File: src/rtl/vdg_fetch_unit_if.sv
// Bus bundle between the VDG fetch unit, the arbiter's VDG port and the pixel/character consumer.
// master is the fetch unit side; slave is the arbiter/consumer side.
interface vdg_fetch_unit_if;
    logic        vdg_slot;
    logic        vsync;
    logic [7:0]  VDG_data_out;
    logic [15:0] VDG_address;
    logic        rd_en;
    logic [7:0]  fifo_data;
    logic        fifo_empty;
    logic        frame_done;
    logic        underrun;

    modport master (
        input  vdg_slot, vsync, VDG_data_out, rd_en,
        output VDG_address, fifo_data, fifo_empty, frame_done, underrun
    );

    modport slave (
        output vdg_slot, vsync, VDG_data_out, rd_en,
        input  VDG_address, fifo_data, fifo_empty, frame_done, underrun
    );
endinterface

File: src/rtl/vdg_fetch_unit.sv
// Sequential video-RAM reader feeding a byte FIFO, restarted by vsync.
// Optional sticky underrun detection is built when VDG_FETCH_UNDERRUN_EN is defined.
module vdg_fetch_unit #(
    parameter logic [15:0] BASE_ADDR   = 16'h4000,
    parameter int unsigned FRAME_BYTES = 512,
    parameter int unsigned FIFO_DEPTH  = 16
) (
    input logic              clk,
    input logic              reset_n,
    vdg_fetch_unit_if.master bus
);
    localparam int unsigned PtrW = $clog2(FIFO_DEPTH);
    localparam int unsigned CntW = PtrW + 1;
    localparam int unsigned IssW = $clog2(FRAME_BYTES + 1);
    localparam logic [15:0] LastAddr = 16'(32'(BASE_ADDR) + FRAME_BYTES - 1);
    localparam logic [IssW-1:0] FrameBytes = IssW'(FRAME_BYTES);

    typedef enum logic [1:0] {StIdle, StFetch, StDone} state_e;

    state_e          state_q, state_d;
    logic [15:0]     addr_q, addr_d;
    logic [IssW-1:0] issued_q, issued_d;
    logic            v1_q, v1_d, v2_q, v2_d;
    logic [PtrW-1:0] wr_ptr_q, wr_ptr_d, rd_ptr_q, rd_ptr_d;
    logic [CntW-1:0] count_q, count_d;
    logic [7:0]      head_q, head_d;
    logic            empty_q, empty_d;
    logic            done_q, done_d;
    logic [7:0]      mem [FIFO_DEPTH];

    logic            slot, push, pop, issue;
    logic [CntW:0]   occupancy;

    assign slot = bus.vdg_slot;
    assign pop  = bus.rd_en && !empty_q;
    assign push = slot && v2_q;

    // Buffered plus in-flight bytes must never exceed the FIFO capacity.
    assign occupancy = {1'b0, count_q} + (CntW + 1)'(v1_q) + (CntW + 1)'(v2_q);
    assign issue     = slot && (state_q == StFetch) && (issued_q != FrameBytes)
                       && (occupancy < (CntW + 1)'(FIFO_DEPTH));

    always_comb begin
        state_d  = state_q;
        addr_d   = addr_q;
        issued_d = issued_q;
        v1_d     = v1_q;
        v2_d     = v2_q;
        wr_ptr_d = wr_ptr_q;
        rd_ptr_d = rd_ptr_q;
        count_d  = count_q;
        done_d   = done_q;

        if (slot) begin
            v2_d = v1_q;
            v1_d = issue;
        end
        if (issue) begin
            addr_d   = (addr_q == LastAddr) ? BASE_ADDR : addr_q + 16'd1;
            issued_d = issued_q + 1'b1;
        end
        if (push) wr_ptr_d = wr_ptr_q + 1'b1;
        if (pop)  rd_ptr_d = rd_ptr_q + 1'b1;
        count_d = count_q + CntW'(push) - CntW'(pop);

        unique case (state_q)
            StIdle: ;
            StFetch: begin
                if (issued_q == FrameBytes && !v1_q && !v2_q) begin
                    state_d = StDone;
                    done_d  = 1'b1;
                    addr_d  = BASE_ADDR;
                end
            end
            StDone: ;
            default: state_d = StIdle;
        endcase

        // vsync overrides everything, dropping buffered and in-flight bytes.
        if (bus.vsync) begin
            state_d  = StFetch;
            addr_d   = BASE_ADDR;
            issued_d = '0;
            v1_d     = 1'b0;
            v2_d     = 1'b0;
            wr_ptr_d = '0;
            rd_ptr_d = '0;
            count_d  = '0;
            done_d   = 1'b0;
        end

        empty_d = (count_d == '0);
        // The new head is either the byte being written this edge or a stored entry.
        if (empty_d)                              head_d = head_q;
        else if (push && wr_ptr_q == rd_ptr_d)    head_d = bus.VDG_data_out;
        else                                      head_d = mem[rd_ptr_d];
    end

    always_ff @(posedge clk) begin
        if (!reset_n) begin
            state_q  <= StIdle;
            addr_q   <= BASE_ADDR;
            issued_q <= '0;
            v1_q     <= 1'b0;
            v2_q     <= 1'b0;
            wr_ptr_q <= '0;
            rd_ptr_q <= '0;
            count_q  <= '0;
            head_q   <= 8'h00;
            empty_q  <= 1'b1;
            done_q   <= 1'b0;
        end else begin
            state_q  <= state_d;
            addr_q   <= addr_d;
            issued_q <= issued_d;
            v1_q     <= v1_d;
            v2_q     <= v2_d;
            wr_ptr_q <= wr_ptr_d;
            rd_ptr_q <= rd_ptr_d;
            count_q  <= count_d;
            head_q   <= head_d;
            empty_q  <= empty_d;
            done_q   <= done_d;
        end
    end

    always_ff @(posedge clk) begin
        if (push && !bus.vsync) mem[wr_ptr_q] <= bus.VDG_data_out;
    end

`ifdef VDG_FETCH_UNDERRUN_EN
    logic underrun_q;

    always_ff @(posedge clk) begin
        if (!reset_n || bus.vsync) begin
            underrun_q <= 1'b0;
        end else if (bus.rd_en && empty_q && state_q == StFetch) begin
            underrun_q <= 1'b1;
        end
    end

    assign bus.underrun = underrun_q;
`else
    assign bus.underrun = 1'b0;
`endif

    assign bus.VDG_address = addr_q;
    assign bus.fifo_data   = head_q;
    assign bus.fifo_empty  = empty_q;
    assign bus.frame_done  = done_q;
endmodule

File: src/flat_wrapper.sv
// flat-port wrapper written by rule: the top's interface ports become plain ports
module vdg_fetch_unit_flat 
#(
    parameter logic [15:0] BASE_ADDR   = 16'h4000,
    parameter int unsigned FRAME_BYTES = 512,
    parameter int unsigned FIFO_DEPTH  = 16
)
  (clk, reset_n, bus_vdg_slot, bus_vsync, bus_VDG_data_out, bus_rd_en, bus_VDG_address, bus_fifo_data, bus_fifo_empty, bus_frame_done, bus_underrun);
  vdg_fetch_unit_if bus_i ();
  input logic clk;
  input logic reset_n;
  input wire logic [$bits(bus_i.vdg_slot)-1:0] bus_vdg_slot;
  input wire logic [$bits(bus_i.vsync)-1:0] bus_vsync;
  input wire logic [$bits(bus_i.VDG_data_out)-1:0] bus_VDG_data_out;
  input wire logic [$bits(bus_i.rd_en)-1:0] bus_rd_en;
  output wire logic [$bits(bus_i.VDG_address)-1:0] bus_VDG_address;
  output wire logic [$bits(bus_i.fifo_data)-1:0] bus_fifo_data;
  output wire logic [$bits(bus_i.fifo_empty)-1:0] bus_fifo_empty;
  output wire logic [$bits(bus_i.frame_done)-1:0] bus_frame_done;
  output wire logic [$bits(bus_i.underrun)-1:0] bus_underrun;
  assign bus_i.vdg_slot = bus_vdg_slot;
  assign bus_i.vsync = bus_vsync;
  assign bus_i.VDG_data_out = bus_VDG_data_out;
  assign bus_i.rd_en = bus_rd_en;
  assign bus_VDG_address = bus_i.VDG_address;
  assign bus_fifo_data = bus_i.fifo_data;
  assign bus_fifo_empty = bus_i.fifo_empty;
  assign bus_frame_done = bus_i.frame_done;
  assign bus_underrun = bus_i.underrun;
  vdg_fetch_unit #(.BASE_ADDR(BASE_ADDR), .FRAME_BYTES(FRAME_BYTES), .FIFO_DEPTH(FIFO_DEPTH)) u_core (.clk(clk), .reset_n(reset_n), .bus(bus_i));
endmodule
File: config.mk
export PLATFORM = asap7
export DESIGN_NAME = vdg_fetch_unit_flat
export DESIGN_NICKNAME = d
export VERILOG_FILES = /design/src/rtl/vdg_fetch_unit_if.sv /design/src/rtl/vdg_fetch_unit.sv /design/src/flat_wrapper.sv
export SDC_FILE = /design/constraint.sdc
export NUM_CORES = 1
export LEC_CHECK = 0
export ABC_AREA = 1
export BUFFER_PORTS_ARGS = -buffer_cell BUFx3_ASAP7_75t_R
export CAP_MARGIN = 0
export CORE_MARGIN = 1.5
export CORE_UTILIZATION = 35
export CORNER = WC
export CTS_BUF_LIST = BUFx8_ASAP7_75t_R
export DETAILED_ROUTE_END_ITERATION = 10
export GPL_TIMING_DRIVEN = 0
export SLEW_MARGIN = 25
export SYNTH_ARGS = -nofsm -noshare
export SYNTH_HDL_FRONTEND = slang
export SYNTH_SLANG_ARGS = --single-unit
File: constraint.sdc
# times in ps, capacitances in fF
create_clock -name clk -period 1260 [get_ports clk]
set_input_delay 189 -clock clk [delete_from_list [all_inputs] [get_ports clk]]
set_output_delay 189 -clock clk [all_outputs]
set_load 5 [all_outputs]
Word level (Yosys, flattened, before mapping)
Memories as Yosys holds them, arrays and structs flattened. A register that Yosys moved wholly into a read port is not among the register bits.
Index checks and enable logic that the tools add are counted.

storage, ports and cells
  memories kept = 1
  RAM bits = 128
  register bits after elaboration = 45
  word-level logic and storage cells = 64

operators by class
  add/sub/neg operators = 8
  magnitude comparators = 1
  multiplexer cells = 12
  equal/unequal tests = 8
  bitwise operators = 2
  reduce and logical (&&, ||, !) cells = 21

memory list
  memory      depth  bits a word  rd ports  clocked after memory_dff  write ports  RTL line              RTL
  u_core.mem  16     8            1         1                         1            vdg_fetch_unit.sv:29  logic [7:0] mem [FIFO_DEPTH];

operators by type and width
  operator                 number
  $mux W16                 4
  $add A16 B1 Y16 const B  1
  $eq A16 B15 Y1 const B   1
  $add A10 B1 Y10 const B  1
  $eq A10 B10 Y1 const B   1
  $ne A10 B10 Y1 const B   1
  $add A4 B1 Y4 const B    2
  $logic_and A1 B1 Y1      8
  $mux W4                  2
  $add A5 B1 Y6            1
  $add A6 B1 Y6            1
  $logic_not A1 Y1         6
  $lt A6 B5 Y1 const B     1
  $reduce_and A2 Y1        3
  $add A5 B1 Y5            1
  $logic_not A5 Y1         1
  $mux W5                  1
  $sub A5 B1 Y5            1
  $pmux W2 S2              1
  $reduce_or A2 Y1         2
  $mux W1                  3
  $ne A3 B3 Y1 const B     1
  $eq A2 B1 Y1 const B     1
  $eq A2 B2 Y1 const B     1
  other kinds (5)          6

Depth between registers and ports, before layout
Gate-level depths: netlist of the first run.

  depth after elaboration = 7
  depth in mapped cells = 16
  gate-level depth less buffers = 16

Worst setup path before layout of the first run
Ideal clock, no wire load.

  path kind = input-to-reg
  from = input bus_vdg_slot
  to = register u_core.head_q[0], in the netlist u_core.bus.fifo_data[0] (read register of u_core.mem)
  setup time = 30.0 ps
  path buffers = 0
  path slack = 601.1 ps
  stages on the path = 15
  data arrival time = 629.0 ps
  path through = INVx2 -> NOR2x2 -> INVx1 -> AOI21x1 -> FAx1 -> INVx1 -> NAND2x1 -> OAI21x1 -> INVx1 -> NAND2x1 -> NAND2x1 -> NAND2x1 -> AOI211x1 -> NAND2x1 -> OAI21x1

on the way
  word-level cells in the longest chain between the ends = 6

RTL lines
  what                               RTL line              RTL
  start, declared                    flat_wrapper.sv:12    input wire logic [$bits(bus_i.vdg_slot)-1:0] bus_vdg_slot;
  $logic_and A1 B1 Y1                vdg_fetch_unit.sv:36  assign push = slot && v2_q;
  $add A5 B1 Y5                      vdg_fetch_unit.sv:64  count_d = count_q + CntW'(push) - CntW'(pop);
  $sub A5 B1 Y5                      vdg_fetch_unit.sv:64
  $mux W5                            vdg_fetch_unit.sv:80  if (bus.vsync) begin
  $logic_not A5 Y1                   vdg_fetch_unit.sv:92  empty_d = (count_d == '0);
  $logic_not A1 Y1 (no source line)  --
  end, declared                      vdg_fetch_unit.sv:26  logic [7:0] head_q, head_d;

Every way passes these cells.
A chain may end at the register's enable or synchronous reset.

Worst setup path after layout of the first run
  from = input bus_vdg_slot
  to = register u_core.head_q[2], in the netlist u_core.bus.fifo_data[2] (read register of u_core.mem)

Same word-level chain as after synthesis.

==> metrics.cfg, run 1 <==
[route]
drt-m2-wl_mm = 1.42
ant_nets = 0
vias = 10100
drc = 0
routed_wl_mm = 3.31
dr_wl_m3_mm = 1.64
wl_per_cell_um = 2.40
dr.pass1.iters = 3
wl_m4_um = 201
drt-initial-drc-count = 217
vias_per_cell = 7.33

[cts]
cts_hold_buf = 0
cts_num_sinks = 181
cts_setup_buffers = 0
worst_setup_hold_path_clk_slew_ps = 31
cts.repair.resized = 0
htree_levels = 4
cts_tree = built
clockRootBuffer = BUFx8
clk_latency_ps = 100
numCtsBuffers = 17
cts_buffer_depth = 2

[layout]
multi_input_area_um2 = 85.4
postLayoutCellArea_um2 = 163
seq_area_um2 = 52.8
antenna_cells = 0
fin_nets = 1232
area_growth_pct = 9.28
drive_above_1_share_pct = 21.0
nFillCells = 1983

[timing]
fin_ws_ps = 608
setup_violations = 0
finalCriticalPeriod_ps = 652
worst_slew_pin_slew_ps = 208
rsz0062_at_grt = false
hold_viol = 0
max_slew_margin_pct = 35.1
fin_skew_ps = 8.61
fin_crit_sh_pct = 51.8
slew_violations = 0
fmax_ghz = 1.53
setup-tns-final_ps = 0

[synthesis]
synth_fa_ha_area_share_pct = 0.225
synth_top_area_share_pct = 35.5
synth-async-reset-ratio_pct = 0
synthCells = 1161
syn_nets = 1175
synth_xor_area_share_pct = 1.29
yosys.area_share.simple_pct = 27.7
synth_comb_area_leader = compound AO/OA/AOI/OAI gates
synth_area_leaders = DFFHQNx1 (35%), NOR2x1 (9.6%), AOI21x1 (9.4%)
syn_area_per_cell_um2 = 0.128
ys.flop_type = DFFHQNx1
ys_seq_elements = 181
synth.most_common_cell = DFFHQNx1
synth_seq_area_share_pct = 35.5
yosys_warnings = 1
synth_area_um2 = 149
ys_types = 38
synth_common_cells = DFFHQNx1 (181), NOR2x1 (164), AOI21x1 (120)
yosys.area.top_type = DFFHQNx1
synth-compound-area-share_pct = 28.2

[die]
die_x_um = 23.6
core_area_um2 = 417
die_h_um = 23.6
initial_core_util_pct = 35.7
dieArea_um2 = 558
io-pin-count = 40
row_count = 75

[setup_path]
crit_arrival_ps = 724
path_class = input port to flop
r2r_start = u_core.v2_q
crit_fanout = 8
startpoint_type = input port
crit_required_ps = 1332
worstSetupEndpointType = flop
critPathLaunch = bus_vdg_slot

[power_and_ir_drop]
power.density_nw_per_um2 = 2120
switching_share_pct = 35.2
leakagePower_nw = 2140
combPwrFrac_pct = 28.5
power_frac_clock_pct = 29.0
p_int_mw = 0.221
p_seq_share_pct = 42.5
peakVddDrop_uv = 902
p_switching_mw = 0.121

[global_routing]
grt_pass1_wl_mm = 5.05
gr-total-overflow = 0
grt_util_all_layers_pct = 7.22
grt_max_degree = 19
grt_pass1_vias = 8965

[placement]
dp_hpwl_mm = 2.44
gp_congestion = 0.575
place_area_um2 = 156
numPortBuffers = 38
place_ws_ps = 503

[min_path]
min_path_type = flop to flop
min_from = u_core.bus.VDG_address[2]

[outcome]
status = completed

[flow_run]
maxCapViolCount = 0

[worst max-delay path, stage by stage]
cell	delay (ps)
BUFx3	30
INVx2	23
NOR2x2	31
INVx1	32
AOI21x1	33
FAx1	41
INVx1	34
NAND2x1	33
OAI21x1	24
INVx1	19
NAND2x1	16
NAND2x1	28
NAND2x1	25
AOI211x1	101
NAND2x1	39
OAI21x1	18
[path summary, 6_finish.rpt]
| check | to | slack, ps | cells after the start |
|---|---|---|---|
| setup / recovery | u_core.bus.fifo_data[2] | 608 | 16 |
| hold reg to reg | u_core.bus.VDG_address[2] | 98 | 2 |
| setup reg to reg | u_core.bus.fifo_data[2] | 618 | 14 |
| hold / removal | u_core.bus.VDG_address[2] | 98 | 2 |
[power groups by stage]
stage / Sequential, mW / Combinational (mW) / Clock, mW
2_1_floorplan: 0.151 / 0.0822 / 0
3_3_place_gp: 0.152 / 0.0987 / 0
3_5_place_dp: 0.152 / 0.0991 / 0
4_1_cts: 0.147 / 0.0992 / 0.101
5_1_grt: 0.147 / 0.103 / 0.105
6_report: 0.147 / 0.0984 / 0.0999
[layer usage]
layer / track usage (%) / up-vias / share of wire [%]
M3: 14.4 / 379 / 50
M6: 0 / 0 / 0
M7: 0 / - / 0
M1: - / 3978 / -
M5: 1.22 / 0 / 1.4
M4: 1.99 / 46 / 6.1
M2: 17.4 / 5718 / 43
[layout make-up]
class,instances,share of cell area [%]
repair buffers,38,2.04
well taps,150,2.69
inverters,86,2.39
plain buffers,82,4.12
clock buffers,17,1.83
clock inverters,15,1.93
flip-flops and latches,181,32.5
multi-input cells,811,52.5
tie cells,1,0.0269
[per-stage QoR]
step                      power [mW]  std cells  util, %  hold WS (ps)
after global routing           0.355       1381     39.0           102
after CTS                      0.347       1381     39.0          98.6
final                          0.345       1381     39.0          97.8
after floorplan                0.233       1161        -          92.7
after detailed placement       0.251       1349     37.6          96.6
after global placement         0.250       1349     37.6          96.5
[state kept, by name, indices dropped and copies added (netlist names)]
name	cells
u_core.count_q	5
u_core.state_q	2
u_core.bus.fifo_empty	1
u_core.mem	128
u_core.rd_ptr_q	4
u_core.bus.VDG_address	16
u_core.bus.frame_done	1
u_core.v1_q	1
u_core.v2_q	1
u_core.wr_ptr_q	4
u_core.issued_q	10
u_core.bus.fifo_data	8
[cell families (layout without fill, tap and decap cells)]
logic type	after synthesis	after routing
and+or+nand+nor	409	409
AOI/OAI and AO/OA	388	388
DFF	181	181
buffers and inverters	168	238
xor gates and xnor gates	12	12
adders and majority gates	2	2
other	1	1
[cells in the final DEF, fill, tap and decap left out, types with 3 or more instances in the layout]
cell type	instances
OAI21x1	109
XNOR2x2	3
BUFx6f	4
CKINVDCx6p67	4
AO21x1	100
AND2x2	21
INVx1	80
AND4x1	17
DFFHQNx1	181
OR4x1	3
INVx2	4
AOI21x1	120
INVx5	3
BUFx3	54
NOR2x1	164
NOR2x2	7
NAND2x1	93
BUFx8	17
OR3x1	11
NAND3x1	12
BUFx2	61
AND3x1	31
AND5x1	4
NOR3x1	40
XOR2x2	9
INVx3	3
OA21x2	53
Power figures use the tool's default switching activity.
==> run 2: changes to the inputs <==
Settings changed: ABC_AREA 1 to 0.
Clock period 1260 ps to 610 ps, I/O delays scaled along.
==> run 2 against run 1 <==
Compared with the run above:
- area after synthesis is 16% lower
- cell area fell by 15%
- combinational power shrank 4.2%
- critical path type is now flop to flop
- final cell count fell by 15%
- sequential cell count unchanged
- synthesized cell count down 17%
- routed wire length down 12%
- highest routed layer unchanged
- total power rose by 72%
- hold slack got worse by 58 ps
- first-iteration DRC count is 0.46% lower
- worst setup slack worse by 610 ps
- the run now ends with negative setup slack unresolved
==> metrics.cfg, run 2 <==
[timing]
worst_slew_pin_slew_ps = 141
max_slew_margin_pct = 55.9
rsz0062_at_grt = true
hold_viol = 0
finalCriticalPeriod_ps = 611
setup_violations = 1
fin_skew_ps = 6.58
fmax_ghz = 1.64
slew_violations = 0
fin_crit_sh_pct = 100
fin_ws_ps = -1.35

[layout]
final_cell_mix = DFFHQNx1 (181), AO21x1 (141), NOR2x1 (132)
nFillCells = 1732
antenna_cells = 0
largest_reg_flops = 128
final_core_util_pct = 39.2
layout_commonest_cell = DFFHQNx1
drive_above_1_share_pct = 30.2
area_growth_pct = 9.96
fin_cells = 1176
fin_nets = 1039
postLayoutCellArea_um2 = 138
regMostFlops = u_core.mem

[global_routing]
gr-total-overflow = 0
grt_util_all_layers_pct = 7.31
grt_max_degree = 17
grt_pass1_vias = 7628
grt_pass1_wl_mm = 4.37

[power_and_ir_drop]
power_frac_clock_pct = 32.3
leakagePower_nw = 1770
power.density_nw_per_um2 = 4300
peakVddDrop_uv = 1320
p_seq_share_pct = 51.8
combPwrFrac_pct = 15.9
switching_share_pct = 26.6
p_int_mw = 0.434
p_switching_mw = 0.158

[die]
initial_core_util_pct = 35.6
dieArea_um2 = 481
core_area_um2 = 352
die_x_um = 21.9
die_h_um = 21.9
row_count = 69
io-pin-count = 40

[synthesis]
synth_seq_area_share_pct = 42.1
syn_nets = 978
ys.flop_type = DFFHQNx1
synthCells = 964
synth_fa_ha_area_share_pct = 0.267
synth_top_area_share_pct = 42.1
synth-compound-area-share_pct = 22.2
synth_common_cells = DFFHQNx1 (181), AO21x1 (141), NOR2x1 (132)
yosys.area_share.simple_pct = 27.1
synth_xor_area_share_pct = 2.56
synth_area_leaders = DFFHQNx1 (42%), AO21x1 (9.8%), NOR2x1 (9.2%)
ys_types = 38
ys_seq_elements = 181
syn_area_per_cell_um2 = 0.130
synth.most_common_cell = DFFHQNx1
yosys.area.top_type = DFFHQNx1
yosys_warnings = 1
synth_area_um2 = 125
synth-async-reset-ratio_pct = 0
synth_comb_area_leader = simple AND/OR/NAND/NOR gates

[placement]
placed_cells = 1137
numPortBuffers = 35
dp_hpwl_mm = 2.07
gp_congestion = 0.574
place_area_um2 = 133

[cts]
cts_buffer_depth = 2
numCtsBuffers = 17
cts_tree = built
clockRootBuffer = BUFx8
worst_setup_hold_path_clk_slew_ps = 28
cts_num_sinks = 181
clk_latency_ps = 95
htree_levels = 4

[route]
dr.pass1.iters = 5
wl_per_cell_um = 2.48
routed_wl_mm = 2.91
ant_nets = 0
drc = 0
vias_per_cell = 7.46
vias = 8775
drt-initial-drc-count = 216

[setup_path]
startpoint_type = flop
crit_fanout = 7
path_class = flop to flop
crit_required_ps = 682
crit_arrival_ps = 684
reg2regPathDepth = 13
worstSetupEndpointType = flop

[flow_run]
maxCapViolCount = 0

[outcome]
status = finished, violations left
failed_checks = negative setup slack

[min_path]
min_path_type = input port to flop
hold_depth = 2

## run 2: cell types whose count changed in the layout (fill, tap and decap cells not counted), moves of 32 or more
cell	previous run	this run
AOI21x1	120	4
OAI21x1	109	13
NAND2x1	93	44
AND3x1	31	78
OR3x1	11	53
AO21x1	100	141
NOR3x1	40	0
INVx1	80	43
NOR2x1	164	132
## run 2: worst paths after layout
path | startpoint | endpoint | slack, ps
max | u_core.bus.fifo_empty | u_core.bus.fifo_data[1] | -1
min | reset_n | u_core.rd_ptr_q[1] | 40
max reg2reg | u_core.bus.fifo_empty | u_core.bus.fifo_data[1] | -1
min reg2reg | u_core.mem[15][1] | u_core.mem[15][1] | 96
## run 2: cell families (layout without fill, tap and decap cells)
logic type | Yosys count | after routing
AO/OA/AOI/OAI | 266 | 266
XOR/XNOR | 20 | 20
AND/OR/NAND/NOR | 379 | 379
buffers and inverters | 115 | 189
adder cells (fa/ha/maj) | 2 | 2
flip-flops | 181 | 181
other | 1 | 1
## run 2: area by class of cell
| type | instances | area (um^2) | share of cell area (%) |
|---|---|---|---|
| tap | 138 | 4.02 | 2.92 |
| sequential | 181 | 52.8 | 38.3 |
| timing repair buffer | 42 | 3.59 | 2.60 |
| clock buffer | 19 | 3.32 | 2.41 |
| multi-input combinational | 667 | 65.6 | 47.5 |
| tie | 1 | 0.0437 | 0.0317 |
| buffer | 72 | 5.48 | 3.97 |
| inverter | 43 | 1.92 | 1.40 |
| clock inverter | 13 | 1.21 | 0.877 |
## run 2: critical path, stage by stage, from the launching register on
cell and delay, ps:
DFFHQNx1 88, AND2x4 40, XNOR2x2 44, AND3x1 43, FAx1 42, BUFx3 44, NOR2x1 14, AO21x1 31
XNOR2x2 57, OA31x2 43, OR3x1 50, BUFx6f 36, INVx3 13, AO221x1 40
## run 2: metal layers
metal / wire, um / GRT usage, % / part of all wire [%]
M4: 197 / 1.60 / 6.8
M6: 0 / 0 / 0
M3: 1400 / 14.2 / 48
M2: 1260 / 18.1 / 43
M7: 0 / 0 / 0
M5: 57 / 1.57 / 2.0
## run 2: what timing repair did
action / in CTS / in global routing
setup buffers: 3 / 4
setup endpoints to repair: 8 / 8
resized for setup: 2 / 0
pin swaps: 4 / 1
hold buffers: 0 / 0
## run 2: power by group through the flow
stage / clock network, mW / registers (mW) / logic [mW]
global route: 0.203 / 0.308 / 0.0984
floorplan: 0 / 0.315 / 0.0733
finish: 0.192 / 0.307 / 0.0943
global placement: 0 / 0.317 / 0.0924
detailed placement: 0 / 0.317 / 0.0925
CTS: 0.194 / 0.307 / 0.0941
## run 2: metrics by stage
step	setup slack (ps)	setup TNS [ps]	power (mW)	hold WS [ps]
after floorplan	-21.8	-145	0.389	94.2
after global placement	-66.4	-477	0.409	96.2
after detailed placement	-64.4	-469	0.409	95.6
after CTS	0.680	0	0.595	37.4
after global routing	-19.7	-118	0.609	36.7
final	-1.35	-1.35	0.593	40.3
==> run 3: changes to the inputs <==
Settings changed: CORE_ASPECT_RATIO set to 2.
==> run 3 against run 2 <==
Compared with the run above:
- global-route usage increased by 0.41 points
- clock-buffer cell count decreased by 2
- largest cell class unchanged
- register-to-register slack about the same
- critical path depth unchanged
- clock skew increased by 0.32 ps
- hold slack got worse by 1.5 ps
- the run still ends with negative setup slack unresolved
==> metrics.cfg, run 3 (same netlist as run 2, synthesis figures left out) <==
[outcome]
status = finished, violations left
failed_checks = negative setup slack

[setup_path]
r2r_start = u_core.bus.fifo_empty
path_class = flop to flop
crit_buf_inv = 3
critPathLaunch = u_core.bus.fifo_empty
crit_arrival_ps = 687
critPathTopFamily = simple AND/OR/NAND/NOR gates
worstSetupEndpointType = flop
crit_chain = AND2x4 -> XNOR2x2 -> AND3x1 -> FAx1 -> BUFx3 -> NOR2x1 -> AO21x1 -> XNOR2x2 -> OA31x2 -> OR3x1 -> BUFx6f -> INVx3 -> AO221x1
cpPeakStageDelay_ps = 89
path_common_cell = XNOR2x2
crit_fanout = 7
cp_slowest_cell = DFFHQNx1
startpoint_type = flop
crit_required_ps = 685

[route]
vias = 8703
vias_per_cell = 7.07
drt-m2-wl_um = 976
dr_wl_m3_mm = 1.88
drt-initial-drc-count = 165
wl_m4_um = 141
wl_per_cell_um = 2.53
routed_wl_mm = 3.11
drc = 0
dr.pass1.iters = 4
ant_nets = 0

[die]
core_area_um2 = 353
die_x_um = 16.4
initial_core_util_pct = 35.5
dieArea_um2 = 488
io-pin-count = 40
die_h_um = 29.8
row_count = 98

[timing]
slew_violations = 0
fin_crit_sh_pct = 100
rsz0062_at_grt = true
fmax_ghz = 1.63
max_slew_margin_pct = 53.4
hold_viol = 0
finalCriticalPeriod_ps = 613
worst_slew_pin_slew_ps = 149
timing.hold.ws_ps = 38.7
setup_violations = 2
fin_skew_ps = 6.89
fin_ws_ps = -2.68

[layout]
largest_reg_flops = 128
fin_nets = 1037
area_growth_pct = 11.2
fin_cells = 1231
final_cell_mix = DFFHQNx1 (181), AO21x1 (141), NOR2x1 (132)
drive_above_1_share_pct = 29.9
postLayoutCellArea_um2 = 140
antenna_cells = 0
nFillCells = 1781
layout_commonest_cell = DFFHQNx1
regMostFlops = u_core.mem
seq_area_um2 = 52.8
multi_input_area_um2 = 65.4

[power_and_ir_drop]
power.density_nw_per_um2 = 4280
peakVddDrop_uv = 1480
leakagePower_nw = 1760

[cts]
cts_buffer_depth = 2
numCtsBuffers = 17
worst_setup_hold_path_clk_slew_ps = 31
clk_latency_ps = 96
clockRootBuffer = BUFx8
cts_tree = built
cts_num_sinks = 181
htree_levels = 4

[placement]
placed_cells = 1195
place_ws_ps = -58.1
numPortBuffers = 35
place_area_um2 = 134
dp_hpwl_mm = 2.38
gp_congestion = 0.617

[global_routing]
grt_pass1_wl_mm = 4.57
grt.busiest_layer = M3
use_m3_pct = 19.2
gr-total-overflow = 0
grt_max_degree = 17
use_m4_pct = 1.45
grt_util_all_layers_pct = 7.73
grt_pass1_vias = 7898
use_m2_pct = 13.2

[min_path]
min_from = bus_VDG_data_out[5]
min_path_type = input port to flop

[flow_run]
maxCapViolCount = 0

run 3: cell types whose count changed in the layout (fill, tap and decap cells not counted), sizes merged:
cell     previous run  this run
CKINVDC             1         2
BUF               133       129
run 3: layer usage:
layer / up-vias / part of all wire (%)
M2: 4845 / 31
M5: 2 / 3.8
M7: - / 0
M3: 351 / 60
M1: 3434 / -
M4: 69 / 4.5
M6: 2 / 0
run 3: final cells by class:
type / instances / area share (%)
Buffer: 72 / 3.93
Clock buffer: 17 / 2.13
Clock inverter: 14 / 1.23
Inverter: 43 / 1.38
Multi-Input combinational cell: 667 / 46.9
Sequential cell: 181 / 37.8
Tap cell: 196 / 4.10
Tie cell: 1 / 0.0314
Timing Repair Buffer: 40 / 2.47
run 3: report_power, final:
| group | total (mW) | switching [mW] | internal (mW) |
|---|---|---|---|
| Combinational | 0.0963 | 0.0471 | 0.0481 |
| Sequential | 0.308 | 0.0116 | 0.296 |
| Clock | 0.193 | 0.108 | 0.0840 |
| Total | 0.597 | 0.167 | 0.428 |
run 3: path summary, 6_finish.rpt:
path                                           endpoint  slack, ps  cells past startpoint
worst max-delay path            u_core.bus.fifo_data[7]         -3                     13
worst min-delay path                   u_core.mem[6][5]         39                      2
worst max register to register  u_core.bus.fifo_data[7]         -3                     13
worst min register to register        u_core.mem[15][6]         97                      2
run 3: through the flow:
step | TNS, ps | power [mW] | util [%]
detailed placement | -448 | 0.412 | 38.1
floorplan | -145 | 0.389 | -
CTS | -3.24 | 0.599 | 39.5
global placement | -452 | 0.412 | 38.1
global route | -171 | 0.611 | 39.5
finish | -3.35 | 0.597 | 39.5
run 3: timing repair:
| item | CTS | global route |
|---|---|---|
| endpoints found under the hold margin | 0 | 0 |
| hold buffers | 0 | 0 |
| setup endpoints to repair | 8 | 8 |
| pin swaps | 9 | 0 |
| setup buffers | 5 | 0 |
| resized for setup | 2 | 0 |
